## config.mk

```make
export PLATFORM = ihp-sg13g2
export DESIGN_NAME = spi_slave_rx
export DESIGN_NICKNAME = d
export VERILOG_FILES = /design/src/rtl/spi_slave_rx.sv
export SDC_FILE = /design/constraint.sdc
export NUM_CORES = 1
export LEC_CHECK = 0
export BUFFER_PORTS_ARGS = -buffer_cell sg13g2_buf_2
export CAP_MARGIN = 10
export CORE_AREA = 18 18 106 109
export CTS_CLUSTER_DIAMETER = 100
export CTS_CLUSTER_SIZE = 4
export DETAILED_ROUTE_END_ITERATION = 10
export DIE_AREA = 0 0 124 127
export PLACE_DENSITY = 0.71
export SYNTH_ARGS = -nofsm -noshare
export SYNTH_HDL_FRONTEND = slang
export SYNTH_SLANG_ARGS = --single-unit
```

## constraint.sdc

```tcl
create_clock -name clk -period 2.2 [get_ports clk]
set_input_delay 0.33 -clock clk [delete_from_list [all_inputs] [get_ports clk]]
set_output_delay 0.33 -clock clk [all_outputs]
set_load 0.05 [all_outputs]
```

## src/rtl/spi_slave_rx.sv

```systemverilog
// Receive-side SPI slave: oversamples cs/sclk/mosi on clk, rebuilds LSB-first words,
// and flags short or overlong frames.
module spi_slave_rx #(
    parameter int DATA_W      = 12,
    parameter int SYNC_STAGES = 2,
    parameter int LEAD_EDGES  = 1
) (
    input  logic              clk,
    input  logic              rst,
    input  logic              cs,
    input  logic              sclk,
    input  logic              mosi,
    output logic [DATA_W-1:0] dout,
    output logic              dout_valid,
    output logic              frame_err,
    output logic              busy
);

    localparam int CNT_W  = $clog2(DATA_W + 1);
    localparam int IDX_W  = $clog2(DATA_W);
    localparam int LEAD_W = (LEAD_EDGES > 1) ? $clog2(LEAD_EDGES) : 1;
    localparam int WARM_W = $clog2(SYNC_STAGES + 1);

    typedef enum logic [2:0] {
        ST_IDLE,
        ST_LEAD,
        ST_SHIFT,
        ST_WAIT_CS,
        ST_DRAIN
    } state_t;

    logic [SYNC_STAGES-1:0] r_cs_sync;
    logic [SYNC_STAGES-1:0] r_sclk_sync;
    logic [SYNC_STAGES-1:0] r_mosi_sync;
    logic                   r_cs_d;
    logic                   r_sclk_d;
    logic [WARM_W-1:0]      r_warm;
    logic                   r_armed;

    logic w_cs_s;
    logic w_sclk_s;
    logic w_mosi_s;
    logic w_cs_fall;
    logic w_cs_rise;
    logic w_sclk_fall;

    state_t              r_state;
    state_t              w_state_next;
    logic [LEAD_W-1:0]   r_lead_cnt;
    logic [LEAD_W-1:0]   w_lead_next;
    logic [CNT_W-1:0]    r_bit_cnt;
    logic [CNT_W-1:0]    w_bit_next;
    logic [DATA_W-1:0]   r_shreg;
    logic [DATA_W-1:0]   w_shreg_next;
    logic [DATA_W-1:0]   r_dout;
    logic [DATA_W-1:0]   w_dout_next;
    logic                r_dout_valid;
    logic                w_valid_next;
    logic                r_frame_err;
    logic                w_err_next;
    logic [IDX_W-1:0]    w_bit_idx;

    always_ff @(posedge clk) begin
        if (rst) begin
            r_cs_sync   <= '1;
            r_sclk_sync <= '0;
            r_mosi_sync <= '0;
            r_cs_d      <= 1'b1;
            r_sclk_d    <= 1'b0;
        end else begin
            r_cs_sync   <= {r_cs_sync[SYNC_STAGES-2:0], cs};
            r_sclk_sync <= {r_sclk_sync[SYNC_STAGES-2:0], sclk};
            r_mosi_sync <= {r_mosi_sync[SYNC_STAGES-2:0], mosi};
            r_cs_d      <= w_cs_s;
            r_sclk_d    <= w_sclk_s;
        end
    end

    assign w_cs_s   = r_cs_sync[SYNC_STAGES-1];
    assign w_sclk_s = r_sclk_sync[SYNC_STAGES-1];
    assign w_mosi_s = r_mosi_sync[SYNC_STAGES-1];

    // The cs chain holds its reset value until it has been refilled with real samples;
    // a cs fall only counts once a genuine high level has been observed.
    always_ff @(posedge clk) begin
        if (rst) begin
            r_warm  <= '0;
            r_armed <= 1'b0;
        end else begin
            if (r_warm != WARM_W'(SYNC_STAGES))
                r_warm <= r_warm + 1'b1;
            if (r_warm == WARM_W'(SYNC_STAGES) && w_cs_s)
                r_armed <= 1'b1;
        end
    end

    assign w_cs_fall   = r_armed & r_cs_d & ~w_cs_s;
    assign w_cs_rise   = ~r_cs_d & w_cs_s;
    assign w_sclk_fall = r_sclk_d & ~w_sclk_s;
    assign w_bit_idx   = r_bit_cnt[IDX_W-1:0];

    always_ff @(posedge clk) begin
        if (rst) begin
            r_state      <= ST_IDLE;
            r_lead_cnt   <= '0;
            r_bit_cnt    <= '0;
            r_shreg      <= '0;
            r_dout       <= '0;
            r_dout_valid <= 1'b0;
            r_frame_err  <= 1'b0;
        end else begin
            r_state      <= w_state_next;
            r_lead_cnt   <= w_lead_next;
            r_bit_cnt    <= w_bit_next;
            r_shreg      <= w_shreg_next;
            r_dout       <= w_dout_next;
            r_dout_valid <= w_valid_next;
            r_frame_err  <= w_err_next;
        end
    end

    // cs_rise is tested first in every state so a coincident sclk fall is dropped.
    always_comb begin
        w_state_next = r_state;
        w_lead_next  = r_lead_cnt;
        w_bit_next   = r_bit_cnt;
        w_shreg_next = r_shreg;
        w_dout_next  = r_dout;
        w_valid_next = 1'b0;
        w_err_next   = 1'b0;
        case (r_state)
            ST_IDLE: begin
                if (w_cs_fall) begin
                    w_state_next = ST_LEAD;
                    w_lead_next  = '0;
                end
            end
            ST_LEAD: begin
                if (w_cs_rise) begin
                    w_err_next   = 1'b1;
                    w_state_next = ST_IDLE;
                end else if (w_sclk_fall) begin
                    if (r_lead_cnt == LEAD_W'(LEAD_EDGES - 1)) begin
                        w_state_next = ST_SHIFT;
                        w_bit_next   = '0;
                    end else begin
                        w_lead_next = r_lead_cnt + 1'b1;
                    end
                end
            end
            ST_SHIFT: begin
                if (w_cs_rise) begin
                    w_err_next   = 1'b1;
                    w_state_next = ST_IDLE;
                end else if (w_sclk_fall) begin
                    w_shreg_next[w_bit_idx] = w_mosi_s;
                    w_bit_next = r_bit_cnt + 1'b1;
                    if (r_bit_cnt == CNT_W'(DATA_W - 1))
                        w_state_next = ST_WAIT_CS;
                end
            end
            ST_WAIT_CS: begin
                if (w_cs_rise) begin
                    w_dout_next  = r_shreg;
                    w_valid_next = 1'b1;
                    w_state_next = ST_IDLE;
                end else if (w_sclk_fall) begin
                    w_state_next = ST_DRAIN;
                end
            end
            ST_DRAIN: begin
                if (w_cs_rise) begin
                    w_err_next   = 1'b1;
                    w_state_next = ST_IDLE;
                end
            end
            default: w_state_next = ST_IDLE;
        endcase
    end

    assign dout       = r_dout;
    assign dout_valid = r_dout_valid;
    assign frame_err  = r_frame_err;
    assign busy       = (r_state != ST_IDLE);

endmodule

```

## ihp-sg13g2_excerpts/config.mk

```make
# From ihp-sg13g2/config.mk (excerpt)
# The design's config.mk overrides what is set with ?=.
export DONT_USE_CELLS += \
sg13g2_lgcp_1 \
sg13g2_sighold \
sg13g2_slgcp_1 \
sg13g2_dfrbp_2
export IO_PLACER_V ?= Metal2
export IO_PLACER_H ?= Metal3
export MIN_ROUTING_LAYER    ?= Metal2
export MAX_ROUTING_LAYER    ?= Metal5
```

## ihp-sg13g2_excerpts/tech.lef

```lef
# From ihp-sg13g2/lef/sg13g2_tech.lef (excerpt)
LAYER Metal2
  TYPE ROUTING ;
  DIRECTION VERTICAL ;
  PITCH 0.48 ;
  WIDTH 0.20 ;
END Metal2
LAYER Metal3
  TYPE ROUTING ;
  DIRECTION HORIZONTAL ;
  PITCH 0.42 ;
  WIDTH 0.20 ;
END Metal3
LAYER Metal4
  TYPE ROUTING ;
  DIRECTION VERTICAL ;
  PITCH 0.48 ;
  WIDTH 0.20 ;
END Metal4
LAYER Metal5
  TYPE ROUTING ;
  DIRECTION HORIZONTAL ;
  PITCH 0.42 ;
  WIDTH 0.20 ;
END Metal5
# From ihp-sg13g2/lef/sg13g2_stdcell.lef (excerpt)
SITE CoreSite
  CLASS CORE ;
  SIZE 0.48 BY 3.78 ;
END CoreSite
```

## ihp-sg13g2_excerpts/setRC.tcl

```tcl
# From ihp-sg13g2/setRC.tcl (excerpt)
# kohm/um and pF/um, for estimates until the routed wires are extracted.
set_layer_rc -layer Metal2 -resistance 2.53519E-03 -capacitance 1.69121E-04
set_layer_rc -layer Metal3 -resistance 1.54329E-03 -capacitance 1.82832E-04
set_layer_rc -layer Metal4 -resistance 6.31424E-04 -capacitance 1.66454E-04
set_layer_rc -layer Metal5 -resistance 6.84051E-04 -capacitance 8.57431E-05
set_wire_rc -signal -resistance 2.07259E-03 -capacitance 1.73072E-04
set_wire_rc -clock -resistance 2.48603E-03 -capacitance 1.44812E-04
```

## ihp-sg13g2_excerpts/cells.lib

```liberty
/* Parts of the Liberty data used for synthesis and timing (excerpt, values as in the source).
   Cells: for some kinds of gate, the type with the most total area after synthesis of the first
   run. Some cells of the worst setup path after layout of the first run are included. Some of that
   path's arcs have their delay table, with only the index points near the path's slews and loads.
   Other cells, attributes and tables are omitted. */
/* ihp-sg13g2/lib/sg13g2_stdcell_typ_1p20V_25C.lib */
library (sg13g2_stdcell_typ_1p20V_25C) {
  delay_model : table_lookup;
  capacitive_load_unit (1,pf);
  leakage_power_unit : "1pW";
  time_unit : "1ns";
  voltage_unit : "1V";
  nom_temperature : 25;
  nom_voltage : 1.2;
  operating_conditions (sg13g2_stdcell_typ_1p20V_25C) {
    process : 1;
    temperature : 25;
    voltage : 1.2;
  }
  lu_table_template (TIMING_DELAY_7x7ds1) {
    variable_1 : input_net_transition;
    variable_2 : total_output_net_capacitance;
  }
  cell (sg13g2_a21oi_1) {
    area : 9.072;
    pin (Y) {
      direction : "output";
      function : "!((A1*A2)+B1)";
      timing () {
        related_pin : "A1";
        timing_sense : negative_unate;
        timing_type : combinational;
        cell_rise (TIMING_DELAY_7x7ds1) {
          index_1 ("0.0186, 0.0966, 0.174");
          index_2 ("0.001, 0.0234");
          values ( \
            "0.0469102, 0.178703", \
            "0.0726478, 0.211162", \
            "0.0867366, 0.238452" \
          );
        }
      }
    }
    pin (A1) {
      direction : "input";
      capacitance : 0.00301392;
    }
    pin (A2) {
      direction : "input";
      capacitance : 0.00304949;
    }
    pin (B1) {
      direction : "input";
      capacitance : 0.00287829;
    }
  }
  cell (sg13g2_buf_1) {
    area : 7.2576;
    pin (X) {
      direction : "output";
      function : "A";
      timing () {
        related_pin : "A";
        timing_sense : positive_unate;
        timing_type : combinational;
        cell_rise (TIMING_DELAY_7x7ds1) {
          index_1 ("0.0186, 0.0966, 0.174, 0.3294, 0.6408");
          index_2 ("0.0234, 0.039, 0.0648");
          values ( \
            "0.115315, 0.158891, 0.230819", \
            "0.149228, 0.192875, 0.26469", \
            "0.170779, 0.214343, 0.286279", \
            "0.202704, 0.246186, 0.317797", \
            "0.249008, 0.292117, 0.363637" \
          );
        }
      }
    }
    pin (A) {
      direction : "input";
      capacitance : 0.00226339;
    }
  }
  cell (sg13g2_dfrbpq_1) {
    area : 48.9888;
    cell_leakage_power : 510.516;
    pin (Q) {
      direction : "output";
      function : "IQ";
      timing () {
        related_pin : "CLK";
        timing_sense : non_unate;
        timing_type : rising_edge;
        cell_rise (TIMING_DELAY_7x7ds1) {
          index_1 ("0.0186, 0.0966");
          index_2 ("0.001, 0.0234");
          values ( \
            "0.156312, 0.221556", \
            "0.193883, 0.259702" \
          );
        }
      }
    }
    pin (CLK) {
      direction : "input";
      capacitance : 0.00276968;
    }
    pin (D) {
      direction : "input";
      capacitance : 0.00141962;
    }
    pin (RESET_B) {
      direction : "input";
      capacitance : 0.00508666;
    }
    ff (IQ,IQN) {
      clear : "RESET_B'";
      clocked_on : "CLK";
      next_state : "D";
    }
  }
  cell (sg13g2_mux2_1) {
    area : 18.144;
    cell_leakage_power : 246.339;
    pin (X) {
      direction : "output";
      function : "(!S*A0)+(S*A1)";
    }
    pin (A0) {
      direction : "input";
      capacitance : 0.00278055;
    }
    pin (A1) {
      direction : "input";
      capacitance : 0.00288461;
    }
    pin (S) {
      direction : "input";
      capacitance : 0.00505031;
    }
  }
  cell (sg13g2_nand2_1) {
    area : 7.2576;
    pin (Y) {
      direction : "output";
      function : "!(A*B)";
      timing () {
        related_pin : "B";
        timing_sense : negative_unate;
        timing_type : combinational;
        cell_fall (TIMING_DELAY_7x7ds1) {
          index_1 ("0.0186, 0.0966, 0.174");
          index_2 ("0.001, 0.0234, 0.039");
          values ( \
            "0.0350609, 0.128175, 0.191859", \
            "0.0596944, 0.16506, 0.229528", \
            "0.0739712, 0.196359, 0.264002" \
          );
        }
      }
    }
    pin (A) {
      direction : "input";
      capacitance : 0.00288593;
    }
    pin (B) {
      direction : "input";
      capacitance : 0.00297812;
    }
  }
  cell (sg13g2_nor2b_1) {
    area : 9.072;
    cell_leakage_power : 130.258;
    pin (Y) {
      direction : "output";
      function : "!(A+!B_N)";
    }
    pin (A) {
      direction : "input";
      capacitance : 0.00292348;
    }
    pin (B_N) {
      direction : "input";
      capacitance : 0.00226593;
    }
  }
  cell (sg13g2_nor3_1) {
    area : 9.072;
    pin (Y) {
      direction : "output";
      function : "!(A+B+C)";
      timing () {
        related_pin : "C";
        timing_sense : negative_unate;
        timing_type : combinational;
        cell_rise (TIMING_DELAY_7x7ds1) {
          index_1 ("0.0186, 0.0966, 0.174, 0.3294");
          index_2 ("0.001, 0.0234, 0.039");
          values ( \
            "0.05497, 0.255903, 0.392517", \
            "0.079928, 0.28532, 0.42247", \
            "0.0963977, 0.315647, 0.452484", \
            "0.11943, 0.375461, 0.516709" \
          );
        }
      }
    }
    pin (A) {
      direction : "input";
      capacitance : 0.00301098;
    }
    pin (B) {
      direction : "input";
      capacitance : 0.00302226;
    }
    pin (C) {
      direction : "input";
      capacitance : 0.00289876;
    }
  }
}
```

* The excerpt's cells in the synthesized netlist of the first run
** Instances and area
- dfrbpq_1 :: count 44, area 2155.5 um^2
- nor2b_1 :: count 25, area 226.8 um^2
- mux2_1 :: count 12, area 217.7 um^2
- nand2_1 :: count 29, area 210.5 um^2
- a21oi_1 :: count 21, area 190.5 um^2
- nor3_1 :: count 10, area 90.7 um^2
- buf_1 :: count 7, area 50.8 um^2
- types not in the excerpt (23) :: count 57, area 613.2 um^2
- all cells :: count 205, area 3755.8 um^2

* Worst setup path after layout of the first run, arc by arc
With extracted wires. A load is pins plus wire; the timer also models wire resistance, so a delay can differ from the table's value at that load.
** Start of the path
- Path type :: flip-flop to flip-flop
- Clock arrival at the launching flip-flop :: 0.2240 ns
** Arcs
- dfrbpq_1 :: timing arc CLK to Q, transitions rise to rise, input wire delay 0.0000 ns, input slew 0.0432 ns, load capacitance 0.0176 pF, cell delay 0.2166 ns, arrival at the output 0.4406 ns
- buf_1 :: timing arc A to X, transitions rise to rise, input wire delay 0.0002 ns, input slew 0.0795 ns, load capacitance 0.0380 pF, cell delay 0.1823 ns, arrival at the output 0.6231 ns
- nand2b_2 :: timing arc B to Y, transitions rise to fall, input wire delay 0.0004 ns, input slew 0.1603 ns, load capacitance 0.0322 pF, cell delay 0.1545 ns, arrival at the output 0.7780 ns
- nor3_1 :: timing arc C to Y, transitions fall to rise, input wire delay 0.0002 ns, input slew 0.1300 ns, load capacitance 0.0287 pF, cell delay 0.3449 ns, arrival at the output 1.1231 ns
- buf_1 :: timing arc A to X, transitions rise to rise, input wire delay 0.0006 ns, input slew 0.3835 ns, load capacitance 0.0400 pF, cell delay 0.2564 ns, arrival at the output 1.3801 ns
- nand2_1 :: timing arc B to Y, transitions rise to fall, input wire delay 0.0006 ns, input slew 0.1692 ns, load capacitance 0.0055 pF, cell delay 0.0973 ns, arrival at the output 1.4779 ns
- a21oi_1 :: timing arc A1 to Y, transitions fall to rise, input wire delay 0.0001 ns, input slew 0.0586 ns, load capacitance 0.0035 pF, cell delay 0.0751 ns, arrival at the output 1.5531 ns
** End of the path
- Arrival :: 1.5531 ns
- Data required time :: 2.2993 ns
- Path slack :: 0.7462 ns

==> summary.log, run 1 <==
INFO  route          drt.antenna.violating_nets=0
INFO  grt            grt_usage=5.23%
INFO  die            num_io_pins=20
INFO  layout         multi_input_area=0.00143mm2
INFO  grt            global_route.overflow_total=0
INFO  sta            max_slew.worst_pin.slew=383ps
INFO  yosys          yosys_warnings=1
INFO  critical_path  reg2reg_depth=6
INFO  die            die-area=0.0157mm2
INFO  sta            finalCritPeriodShare=66.1%
INFO  route          wire_per_inst=19.2um
INFO  cts            cts_buffers=9
INFO  die            fp.dieH=127um
INFO  sta            drv_fanout=0
INFO  yosys          netlist_instances=205
INFO  hold_path      min_path_type=input pin to register
INFO  critical_path  reg2reg_slack=750ps
INFO  hold_path      holdPathStages=2
INFO  placed_design  place_congestion=0.456
INFO  cts            ctsHtreeMaxLevel=3
INFO  sta            max_clock_freq=688MHz
INFO  route          wl_metal4=115um
INFO  route          firstDrtPassIters=4
INFO  sta            fin_worst_hold_slack=253ps
INFO  cts            clkSlewWorstSetupHoldPaths=40ps
INFO  yosys          most_used_standard_cell_by_instance_count_after_synthesis=dfrbpq_1
INFO  die            tap-cell-count=0
INFO  cts            worstSkewPairLatency=230ps
INFO  yosys          synth.mux.area_fraction=5.80%
INFO  critical_path  critical_path.startpoint=r_state[1]
INFO  cts            cts_hold_repair.buffers=0
INFO  pwr            power.leakage=213nW
INFO  grt            grt_first_pass_wirelength=9.10mm
INFO  critical_path  cp_common_cell=buf_1
INFO  layout         drive_above_1_share=11.4%
INFO  yosys          post_synth_most_frequent_cells=dfrbpq_1, nand2_1, nor2b_1, a21oi_1
INFO  yosys          post_synth_and_or_nand_nor_area_fraction=24.7%
INFO  yosys          synth_compound_area_share=6.47%
INFO  critical_path  critical_path.reg2reg.endpoint=dout[8]
INFO  critical_path  maximum_fanout_along_the_worst_path=8
INFO  sta            relSlewSlack=84.7%
INFO  route          num_vias=1481
INFO  cts            ctsResizeCount=0
INFO  hold_path      hold_path_end=r_mosi_sync[0]
INFO  grt            grt_pass1_vias=1555
INFO  critical_path  critical_path.cell_chain=buf_1, nand2b_2, nor3_1, buf_1, nand2_1, a21oi_1
INFO  die            floorplan.initialDensity=49.5%
INFO  yosys          syn_area=0.00376mm2
INFO  hold_path      timing.hold.worst.start=mosi
INFO  yosys          syn-mean-instance-area=18.3um2
INFO  cts            postCtsSetupBuffers=0
INFO  sta            grt_setup_unrepaired=false
INFO  status         result_of_the_run=completed
INFO  yosys          synth_top_cell_by_area=dfrbpq_1
INFO  layout         fillcell_total=441
INFO  critical_path  critPathBufInv=2
INFO  critical_path  cp_slowest_cell=nor3_1
INFO  sta            final_critical_path_required_period=1450ps
INFO  route          drt_first_iter_violations=102
INFO  placed_design  hpwlAfterDp=4.06mm
INFO  layout         num_antenna_cells=0
INFO  grt            grt_start_max_net_pins=9
INFO  critical_path  cpPeakStageDelay=340ps
INFO  layout         area_used_by_sequential_logic_in_the_layout=0.00216mm2
INFO  pwr            powerDensity=341mW/mm2
INFO  die            placement_rows=23
INFO  sta            finalMaxSlewViolations=0
INFO  yosys          synth.lib_cells_used.distinct=30
INFO  yosys          yosysTopAreaCellShare=57.4%
INFO  yosys          synth.ff_latch_count=44
INFO  die            width_of_the_die=124um
INFO  yosys          main_combinational_cell_family_by_area_after_synthesis=simple AND/OR/NAND/NOR gates
INFO  cts            clock-sinks=44
INFO  cts            clockBufferDepth=2
INFO  cts            tritoncts=built
INFO  placed_design  io_buffers=19
INFO  die            placeableCoreArea=0.00760mm2
INFO  yosys          synth-seq-area-share=57.4%
INFO  critical_path  critical_path.top_delay_family=simple AND/OR/NAND/NOR gates
INFO  pwr            vdd_ir_drop_max=2860uV
INFO  cts            clock_tree.root_cell=buf_4
INFO  critical_path  critical_path_required=2300ps
INFO  route          metal3WireLength=2.39mm
INFO  sta            finClkSkew=5.10ps
INFO  critical_path  critical_path_class=register to register
INFO  run            cap_viol_max_count=0
INFO  route          drt-metal2-wl=2.89mm
INFO  sta            report.final.hold_viol_count=0
INFO  yosys          synth.area.top_cells=dfrbpq_1, nor2b_1, mux2_1
INFO  sta            finalSetupViolations=0
INFO  yosys          synth_xor_area_share=1.16%
INFO  route          route.detailed.drc=0
INFO  layout         design.final.nets=284
INFO  yosys          synth_ff_type=dfrbpq_1
INFO  route          finalWirelength=5.39mm
INFO  route          vias_per_cell=5.27
INFO  sta            fin_tns_setup=0ps
INFO  critical_path  worstPathArrival=1550ps
INFO  critical_path  rr_startpoint=r_state[1]
INFO  critical_path  cp-start-kind=register
INFO  layout         syn2layout_area_growth=15.6%
INFO  grt            number_of_antenna_violations_at_the_first_check_in_global_routing=0
INFO  critical_path  timing.critical_path.to_type=register
[metrics by stage]
stage	cell area [um2]	setup WS (ps)	utilization, %	instances	power (mW)
3_3_place_gp	4190	774	55.1	268	1.16
3_5_place_dp	4190	769	55.1	268	1.16
5_1_grt	4340	589	57.1	281	1.53
2_1_floorplan	4070	1190	-	248	1.15
6_report	4340	746	57.1	281	1.48
4_1_cts	4340	749	57.1	281	1.49
[metal layers]
metal	up-vias	track usage [%]	share of wire, %
Metal1	830	-	-
Metal2	627	13.5	54
Metal3	24	8.14	44
Metal4	0	0	2.1
Metal5	-	0	0
[state kept, by name, indices dropped and copies added, names as in the netlist, 2 cells and up]
signal and count:
r_sclk_sync 2, r_mosi_sync 2, r_bit_cnt 4, r_cs_sync 2, r_state 3, r_warm 2
dout 12, r_shreg 12
[placed cells by master, fill, tap and decap left out, types with 10 or more instances in the layout]
| cell | n |
|---|---|
| dfrbpq_1 | 44 |
| tiehi | 44 |
| nor2b_1 | 25 |
| buf_1 | 13 |
| mux2_1 | 12 |
| buf_2 | 19 |
| nand2_1 | 29 |
| nand3_1 | 12 |
| a21oi_1 | 21 |
| nor3_1 | 10 |
[where the power goes]
group	total, mW	switching, mW	internal (mW)
Sequential	1.10	0.00764	1.09
Clock	0.331	0.175	0.156
Combinational	0.0446	0.0271	0.0174
[area by class of cell]
type                            count  area share (%)
Clock buffer                        9            3.01
Clock inverter                      4           0.502
Inverter                            2           0.293
Multi-Input combinational cell    146            33.0
Sequential cell                    44            49.7
Tie cell                           44            7.36
Timing Repair Buffer               32            6.15
[how the worst max path moves through the flow]
stage / endpoint / slack, ps / cells after the start
5_1_grt: dout[9] / 590 / 6
3_3_place_gp: dout[8] / 770 / 6
4_1_cts: dout[8] / 750 / 6
6_report: dout[8] / 750 / 6
2_1_floorplan: r_shreg[5] / 1190 / 6
3_5_place_dp: dout[8] / 770 / 6
[cell families (layout without fill, tap and decap cells)]
family          Yosys count  count (layout)
simple gates            105             105
flops                    44              44
compound gates           26              26
buf+inv                  14              47
mux                      12              12
xor+xnor                  3               3
other cells               1              44
Note: power is estimated with default switching activity, not from simulation.
==> run 2: changes to the inputs <==
==> constraint.sdc (replaced) <==
create_clock -name clk -period 1.4 [get_ports clk]
set_input_delay 0.21 -clock clk [delete_from_list [all_inputs] [get_ports clk]]
set_output_delay 0.21 -clock clk [all_outputs]
set_load 0.05 [all_outputs]
==> run 2 against run 1 <==
Via count is 1.6% higher. Critical path depth is 1 lower. Power is 57% higher. Final area is 0.67% higher. Fmax is 26% higher. Sequential power is 57% higher. Clock skew is 2.2 ps higher. Routed wire length is 1.6% lower. First-iteration DRC count is 9.8% lower. Cell count is 1.1% higher. Clock-buffer cell count stayed put. Largest cell class unchanged.
==> summary.log, run 2 (same netlist as run 1, synthesis figures left out) <==
INFO  critical_path  worstPathArrival=1270ps [-280 ps]
INFO  pwr            power.switching=0.331mW [+58%]
INFO  sta            grt_setup_unrepaired=false
INFO  critical_path  timing.critical_path.to_type=register
INFO  critical_path  critical_path.top_delay_family=simple AND/OR/NAND/NOR gates
INFO  placed_design  place_ws=245ps [-524 ps]
INFO  pwr            powerDensity=532mW/mm2 [+56%]
INFO  critical_path  maximum_fanout_along_the_worst_path=8 [unchanged]
INFO  cts            ctsResizeCount=0 [unchanged]
INFO  layout         final_cell_area=0.00437mm2 [+0.67%]
INFO  grt            grt_pass1_vias=1537 [-1.2%]
INFO  route          firstDrtPassIters=4 [unchanged]
INFO  placed_design  io_buffers=19 [unchanged]
INFO  route          drt_first_iter_violations=92 [-9.8%]
INFO  pwr            switching_share=14.3% [+0.031 points]
INFO  die            die-area=0.0157mm2 [unchanged]
INFO  pwr            fraction_of_power_consumed_by_the_clock_network=22.5% [about the same]
INFO  cts            clkSlewWorstSetupHoldPaths=50ps [about the same]
INFO  grt            global_route.overflow_total=0 [unchanged]
INFO  die            num_io_pins=20 [unchanged]
INFO  pwr            vdd_ir_drop_max=5810uV [+100%]
INFO  cts            cts_hold_repair.buffers=0 [unchanged]
INFO  die            fp.dieH=127um [unchanged]
INFO  cts            cts_buffers=9 [unchanged]
INFO  sta            max_slew.worst_pin.slew=277ps [-107 ps]
INFO  pwr            power.leakage=217nW [+1.6%]
INFO  sta            report.final.hold_viol_count=0 [unchanged]
INFO  sta            relSlewSlack=89.0% [+4.2 points]
INFO  sta            finalMaxSlewViolations=0 [unchanged]
INFO  cts            postCtsSetupBuffers=0 [unchanged]
INFO  sta            max_clock_freq=870MHz [+26%]
INFO  cts            ctsHtreeMaxLevel=3 [unchanged]
INFO  sta            finClkSkew=7.29ps [+2.18 ps]
INFO  critical_path  cp_slowest_cell=dfrbpq_1
INFO  route          top_layer_used=Metal4
INFO  critical_path  critical_path_class=register to register
INFO  layout         drive_above_1_share=11.6% [+0.23 points]
INFO  route          drt-metal2-wl=2.83mm [-1.9%]
INFO  grt            grt_start_max_net_pins=9 [unchanged]
INFO  cts            clock-sinks=44 [unchanged]
INFO  route          drt.antenna.violating_nets=0 [unchanged]
INFO  layout         finalCoreUtilization=57.5% [+0.38 points]
INFO  sta            fin_tns_setup=0ps [unchanged]
INFO  placed_design  dpl_cell_area=0.00422mm2 [+0.69%]
INFO  hold_path      min_path_type=input pin to register
INFO  sta            final_critical_path_required_period=1150ps [-304 ps]
INFO  route          metal3WireLength=2.39mm [+0.17%]
INFO  route          wire_per_inst=18.7um [-2.7%]
INFO  critical_path  cp-start-kind=register
INFO  cts            clockBufferDepth=2 [unchanged]
INFO  route          wl_metal4=79um [-31%]
INFO  route          num_vias=1504 [+1.6%]
INFO  die            placement_rows=23 [unchanged]
INFO  layout         num_antenna_cells=0 [unchanged]
INFO  die            width_of_the_die=124um [unchanged]
INFO  sta            finalCritPeriodShare=82.1% [+16 points]
INFO  sta            finalSetupViolations=0 [unchanged]
INFO  critical_path  cpPeakStageDelay=240ps [-100 ps]
INFO  die            floorplan.initialDensity=49.5% [unchanged]
INFO  pwr            part_of_the_total_power_dissipated_in_combinational_logic=3.0% [about the same]
INFO  placed_design  hpwlAfterDp=4.06mm [-0.10%]
INFO  sta            fin_worst_hold_slack=117ps [-136 ps]
INFO  cts            tritoncts=built
INFO  layout         design.final.nets=287 [+1.1%]
INFO  placed_design  place_congestion=0.457 [+0.31%]
INFO  layout         syn2layout_area_growth=16.3%
INFO  grt            grt_first_pass_wirelength=8.81mm [-3.2%]
INFO  critical_path  critical_path_required=1520ps [-780 ps]
INFO  route          vias_per_cell=5.30 [+0.48%]
INFO  route          finalWirelength=5.30mm [-1.6%]
INFO  die            tap-cell-count=0 [unchanged]
INFO  die            placeableCoreArea=0.00760mm2 [unchanged]
INFO  critical_path  critical_path.cell_chain=nand2b_2, nor4_2, buf_1, nand3_1, mux2_1
INFO  run            cap_viol_max_count=0 [unchanged]
INFO  layout         layout.cells.most_common_list=dfrbpq_1, tiehi, nand2_1, nor2b_1, a21oi_1
INFO  pwr            sequentialPowerShare=74.5% [about the same]
INFO  grt            grt_usage=5.09% [-0.14 points]
INFO  grt            number_of_antenna_violations_at_the_first_check_in_global_routing=0 [unchanged]
INFO  cts            clock_tree.root_cell=buf_4
INFO  route          route.detailed.drc=0 [unchanged]
INFO  cts            worstSkewPairLatency=230ps [about the same]
INFO  pwr            internal_power=1.99mW [+57%]
INFO  sta            drv_fanout=0 [unchanged]
INFO  status         result_of_the_run=completed
INFO  sta            postLayoutSetupSlackWorst=250ps [-496 ps]
INFO  critical_path  critPathBufInv=1 [-1]
[run 2: cell types whose count changed in the layout (fill, tap and decap cells not counted)]
cell	delta
buf_1	+2
buf_4	+1
[run 2: per-layer routing]
metal	track usage (%)	vias to the layer above
Metal1	-	839
Metal4	0	0
Metal2	13.2	654
Metal3	7.87	11
Metal5	0	-
[run 2: per-stage QoR]
step / std cells / power, mW
after detailed placement: 271 / 1.82
after global placement: 271 / 1.82
after floorplan: 248 / 1.80
after CTS: 284 / 2.34
after global routing: 284 / 2.41
final: 284 / 2.32
[run 2: cell type report]
cell class,instances,area (um2)
clock buffers,9,131
clock inverters,4,21.8
fillers,417,3230
inverters,2,12.7
multi-input cells,146,1430
flip-flops and latches,44,2160
tie cells,44,319
repair buffers,35,296
[run 2: final timing paths]
| check | start | endpoint | slack (ps) | cells after the start |
|---|---|---|---|---|
| setup / recovery | r_state[2] | r_shreg[6] | 250 | 5 |
| hold / removal | rst | dout[9] | 120 | 2 |
| setup reg to reg | r_state[2] | r_shreg[6] | 250 | 5 |
| hold reg to reg | r_sclk_sync[0] | r_sclk_sync[1] | 270 | 1 |
[run 2: power groups by stage]
stage          clock network (mW)  logic [mW]  registers, mW
2_1_floorplan                   0      0.0554           1.75
3_5_place_dp                    0      0.0687           1.75
6_report                    0.522      0.0699           1.73
5_1_grt                     0.596      0.0814           1.73
4_1_cts                     0.541      0.0691           1.73
3_3_place_gp                    0      0.0677           1.75
[run 2: worst reg2reg max path, stage by stage, from the launching register on]
cell and delay (ps):
dfrbpq_1 240, nand2b_2 190, nor4_2 140, buf_1 170
nand3_1 130, mux2_1 170
==> run 3: changes to the inputs <==
==> constraint.sdc (replaced) <==
create_clock -name clk -period 1.1 [get_ports clk]
set_input_delay 0.165 -clock clk [delete_from_list [all_inputs] [get_ports clk]]
set_output_delay 0.165 -clock clk [all_outputs]
set_load 0.05 [all_outputs]
==> run 3 against run 2 <==
Routed wire length rose by 7.7%. Combinational power rose by 38%. Flip-flop and latch count did not move. Fmax rose by 5.9%. Cell count rose by 5.3%. Final area rose by 3.9%. Global-route usage rose by 0.31 points.
==> summary.log, run 3 (same netlist as run 1, synthesis figures left out) <==
INFO  pwr            switching_share=14.0% [-0.30 points]
INFO  cts            clock_tree.root_cell=buf_4
INFO  placed_design  dp.cells=276 [+1.8%]
INFO  die            placeableCoreArea=0.00760mm2 [unchanged]
INFO  die            width_of_the_die=124um [unchanged]
INFO  sta            max_clock_freq=921MHz [+5.9%]
INFO  pwr            sequentialPowerShare=74.7% [+0.2 points]
INFO  cts            ctsHtreeMaxLevel=3 [unchanged]
INFO  critical_path  maximum_fanout_along_the_worst_path=8 [unchanged]
INFO  critical_path  critical_path.startpoint=r_state[2]
INFO  sta            final_critical_path_required_period=1090ps [-63.5 ps]
INFO  sta            report.final.hold_viol_count=0 [unchanged]
INFO  cts            clockBufferDepth=2 [unchanged]
INFO  layout         multi_input_area=0.00145mm2 [+1.0%]
INFO  placed_design  place_congestion=0.456 [-0.37%]
INFO  grt            grt_usage=5.40% [+0.31 points]
INFO  pwr            power.switching=0.412mW [+24%]
INFO  layout         finalCoreUtilization=59.7% [+2.2 points]
INFO  placed_design  dpl_cell_area=0.00427mm2 [+1.2%]
INFO  critical_path  reg2reg_slack=10ps [-240 ps]
INFO  route          drt_first_iter_violations=100 [+8.7%]
INFO  critical_path  reg2reg_depth=5 [unchanged]
INFO  route          drt-metal2-wl=3.03mm [+7.1%]
INFO  critical_path  cp-start-kind=register
INFO  route          finalWirelength=5.71mm [+7.7%]
INFO  grt            number_of_antenna_violations_at_the_first_check_in_global_routing=0 [unchanged]
INFO  layout         layout_commonest_cell=tiehi
INFO  status         result_of_the_run=completed
INFO  hold_path      timing.hold.worst.start=sclk
INFO  grt            global_route.overflow_total=0 [unchanged]
INFO  critical_path  critical_path.reg2reg.endpoint=r_shreg[2]
INFO  pwr            power.leakage=208nW [-3.8%]
INFO  layout         instances_no_fill=299 [+5.3%]
INFO  grt            grt_start_max_net_pins=9 [unchanged]
INFO  die            fp.dieH=127um [unchanged]
INFO  die            placement_rows=23 [unchanged]
INFO  route          drt.antenna.violating_nets=0 [unchanged]
INFO  pwr            powerDensity=651mW/mm2 [+22%]
INFO  layout         num_antenna_cells=0 [unchanged]
INFO  route          firstDrtPassIters=4 [unchanged]
INFO  route          wl_metal4=161um [+100%]
INFO  layout         syn2layout_area_growth=20.8%
INFO  pwr            fraction_of_power_consumed_by_the_clock_network=22.0% [-0.5 points]
INFO  layout         final_cell_area=0.00454mm2 [+3.9%]
INFO  pwr            internal_power=2.54mW [+28%]
INFO  layout         design.final.nets=302 [+5.2%]
INFO  cts            worstSkewPairLatency=220ps [about the same]
INFO  placed_design  hpwlAfterDp=4.34mm [+6.9%]
INFO  sta            finalSetupViolations=0 [unchanged]
INFO  critical_path  timing.critical_path.to_type=register
INFO  layout         fillcell_total=413 [-0.96%]
INFO  sta            max_slew.worst_pin.slew=208ps [-69.1 ps]
INFO  route          wire_per_inst=19.1um [+2.3%]
INFO  hold_path      min_path_type=input pin to register
INFO  run            cap_viol_max_count=0 [unchanged]
INFO  die            num_io_pins=20 [unchanged]
INFO  die            floorplan.initialDensity=49.5% [unchanged]
INFO  critical_path  worstPathArrival=1190ps [-80 ps]
INFO  layout         layout.cells.most_common_list=tiehi, dfrbpq_1, nand2_1, nor2b_1, buf_1
INFO  pwr            totalPowerFinal=2.95mW [+27%]
INFO  pwr            part_of_the_total_power_dissipated_in_combinational_logic=3.3% [+0.3 points]
INFO  route          route.detailed.drc=0 [unchanged]
INFO  placed_design  io_buffers=19 [unchanged]
INFO  sta            grt_setup_unrepaired=true
INFO  critical_path  cp-endpoint=r_shreg[2]
INFO  route          metal3WireLength=2.47mm [+3.4%]
INFO  cts            tritoncts=built
INFO  sta            drv_fanout=0 [unchanged]
INFO  critical_path  rr_startpoint=r_state[2]
INFO  pwr            vdd_ir_drop_max=5840uV [+0.54%]
INFO  critical_path  critical_path_class=register to register
INFO  cts            cts_buffers=9 [unchanged]
INFO  cts            clock-sinks=44 [unchanged]
INFO  die            tap-cell-count=0 [unchanged]
INFO  layout         area_used_by_sequential_logic_in_the_layout=0.00216mm2 [about the same]
INFO  route          num_vias=1601 [+6.4%]
INFO  sta            finalMaxSlewViolations=0 [unchanged]
INFO  route          vias_per_cell=5.35 [+1.1%]
INFO  sta            fin_tns_setup=0ps [unchanged]
INFO  grt            grt_pass1_vias=1660 [+8.0%]
INFO  critical_path  critical_path_required=1210ps [-310 ps]
INFO  layout         drive_above_1_share=14.7% [+3.1 points]
INFO  grt            grt_first_pass_wirelength=9.45mm [+7.2%]
INFO  sta            relSlewSlack=91.7% [+2.8 points]
INFO  cts            clkSlewWorstSetupHoldPaths=40ps [about the same]
INFO  sta            finClkSkew=3.53ps [-3.76 ps]
INFO  sta            finalCritPeriodShare=98.7% [+17 points]
INFO  die            die-area=0.0157mm2 [unchanged]
[run 3: how the worst min path moves through the flow]
stage	end	slack [ps]	cells after the start
after global routing	r_sclk_sync[0]	60	2
after CTS	r_sclk_sync[0]	80	2
after global placement	r_sclk_sync[1]	250	1
final	r_sclk_sync[0]	90	2
after detailed placement	r_mosi_sync[1]	250	1
after floorplan	r_mosi_sync[1]	250	1
[run 3: layer usage]
layer / up-vias / part of all wire [%] / global-route usage (%)
Metal3: 43 / 43 / 8.10
Metal1: 869 / - / -
Metal4: 8 / 2.8 / 0.0610
Metal2: 681 / 53 / 14.3
Metal5: - / 0.75 / 0
[run 3: repair_timing]
item                                    in CTS  in global routing
hold buffers                                 0                  0
gates resized for setup                      6                  4
pin swaps                                    0                  1
endpoints found under the setup margin       1                 16
setup buffers                                0                 10
[run 3: stage by stage]
step	worst slack (ps)	hold WS [ps]
2_1_floorplan	88.2	246
3_3_place_gp	66.4	248
3_5_place_dp	53.1	249
4_1_cts	0.425	77.2
5_1_grt	-45.1	60.2
6_report	13.9	89.2
[run 3: critical path, cell delays in order, from the launching register on]
cell and delay, ps:
dfrbpq_1 190, nand2b_2 160, nor4_2 190, buf_4 160
nand3_1 110, mux2_1 160
[run 3: final cells by class]
class	instances	share of cell area (%)
repair buffers	50	9.88
multi-input cells	146	31.9
flip-flops and latches	44	47.5
inverters	2	0.280
clock buffers	9	2.88
clock inverters	4	0.480
tie cells	44	7.04
[run 3: power by group through the flow]
| stage | sequential, mW | combinational [mW] | clock (mW) |
|---|---|---|---|
| floorplan | 2.23 | 0.0705 | 0 |
| global placement | 2.23 | 0.0884 | 0 |
| detailed placement | 2.23 | 0.0894 | 0 |
| CTS | 2.20 | 0.0925 | 0.678 |
| global route | 2.20 | 0.109 | 0.741 |
| finish | 2.21 | 0.0963 | 0.650 |
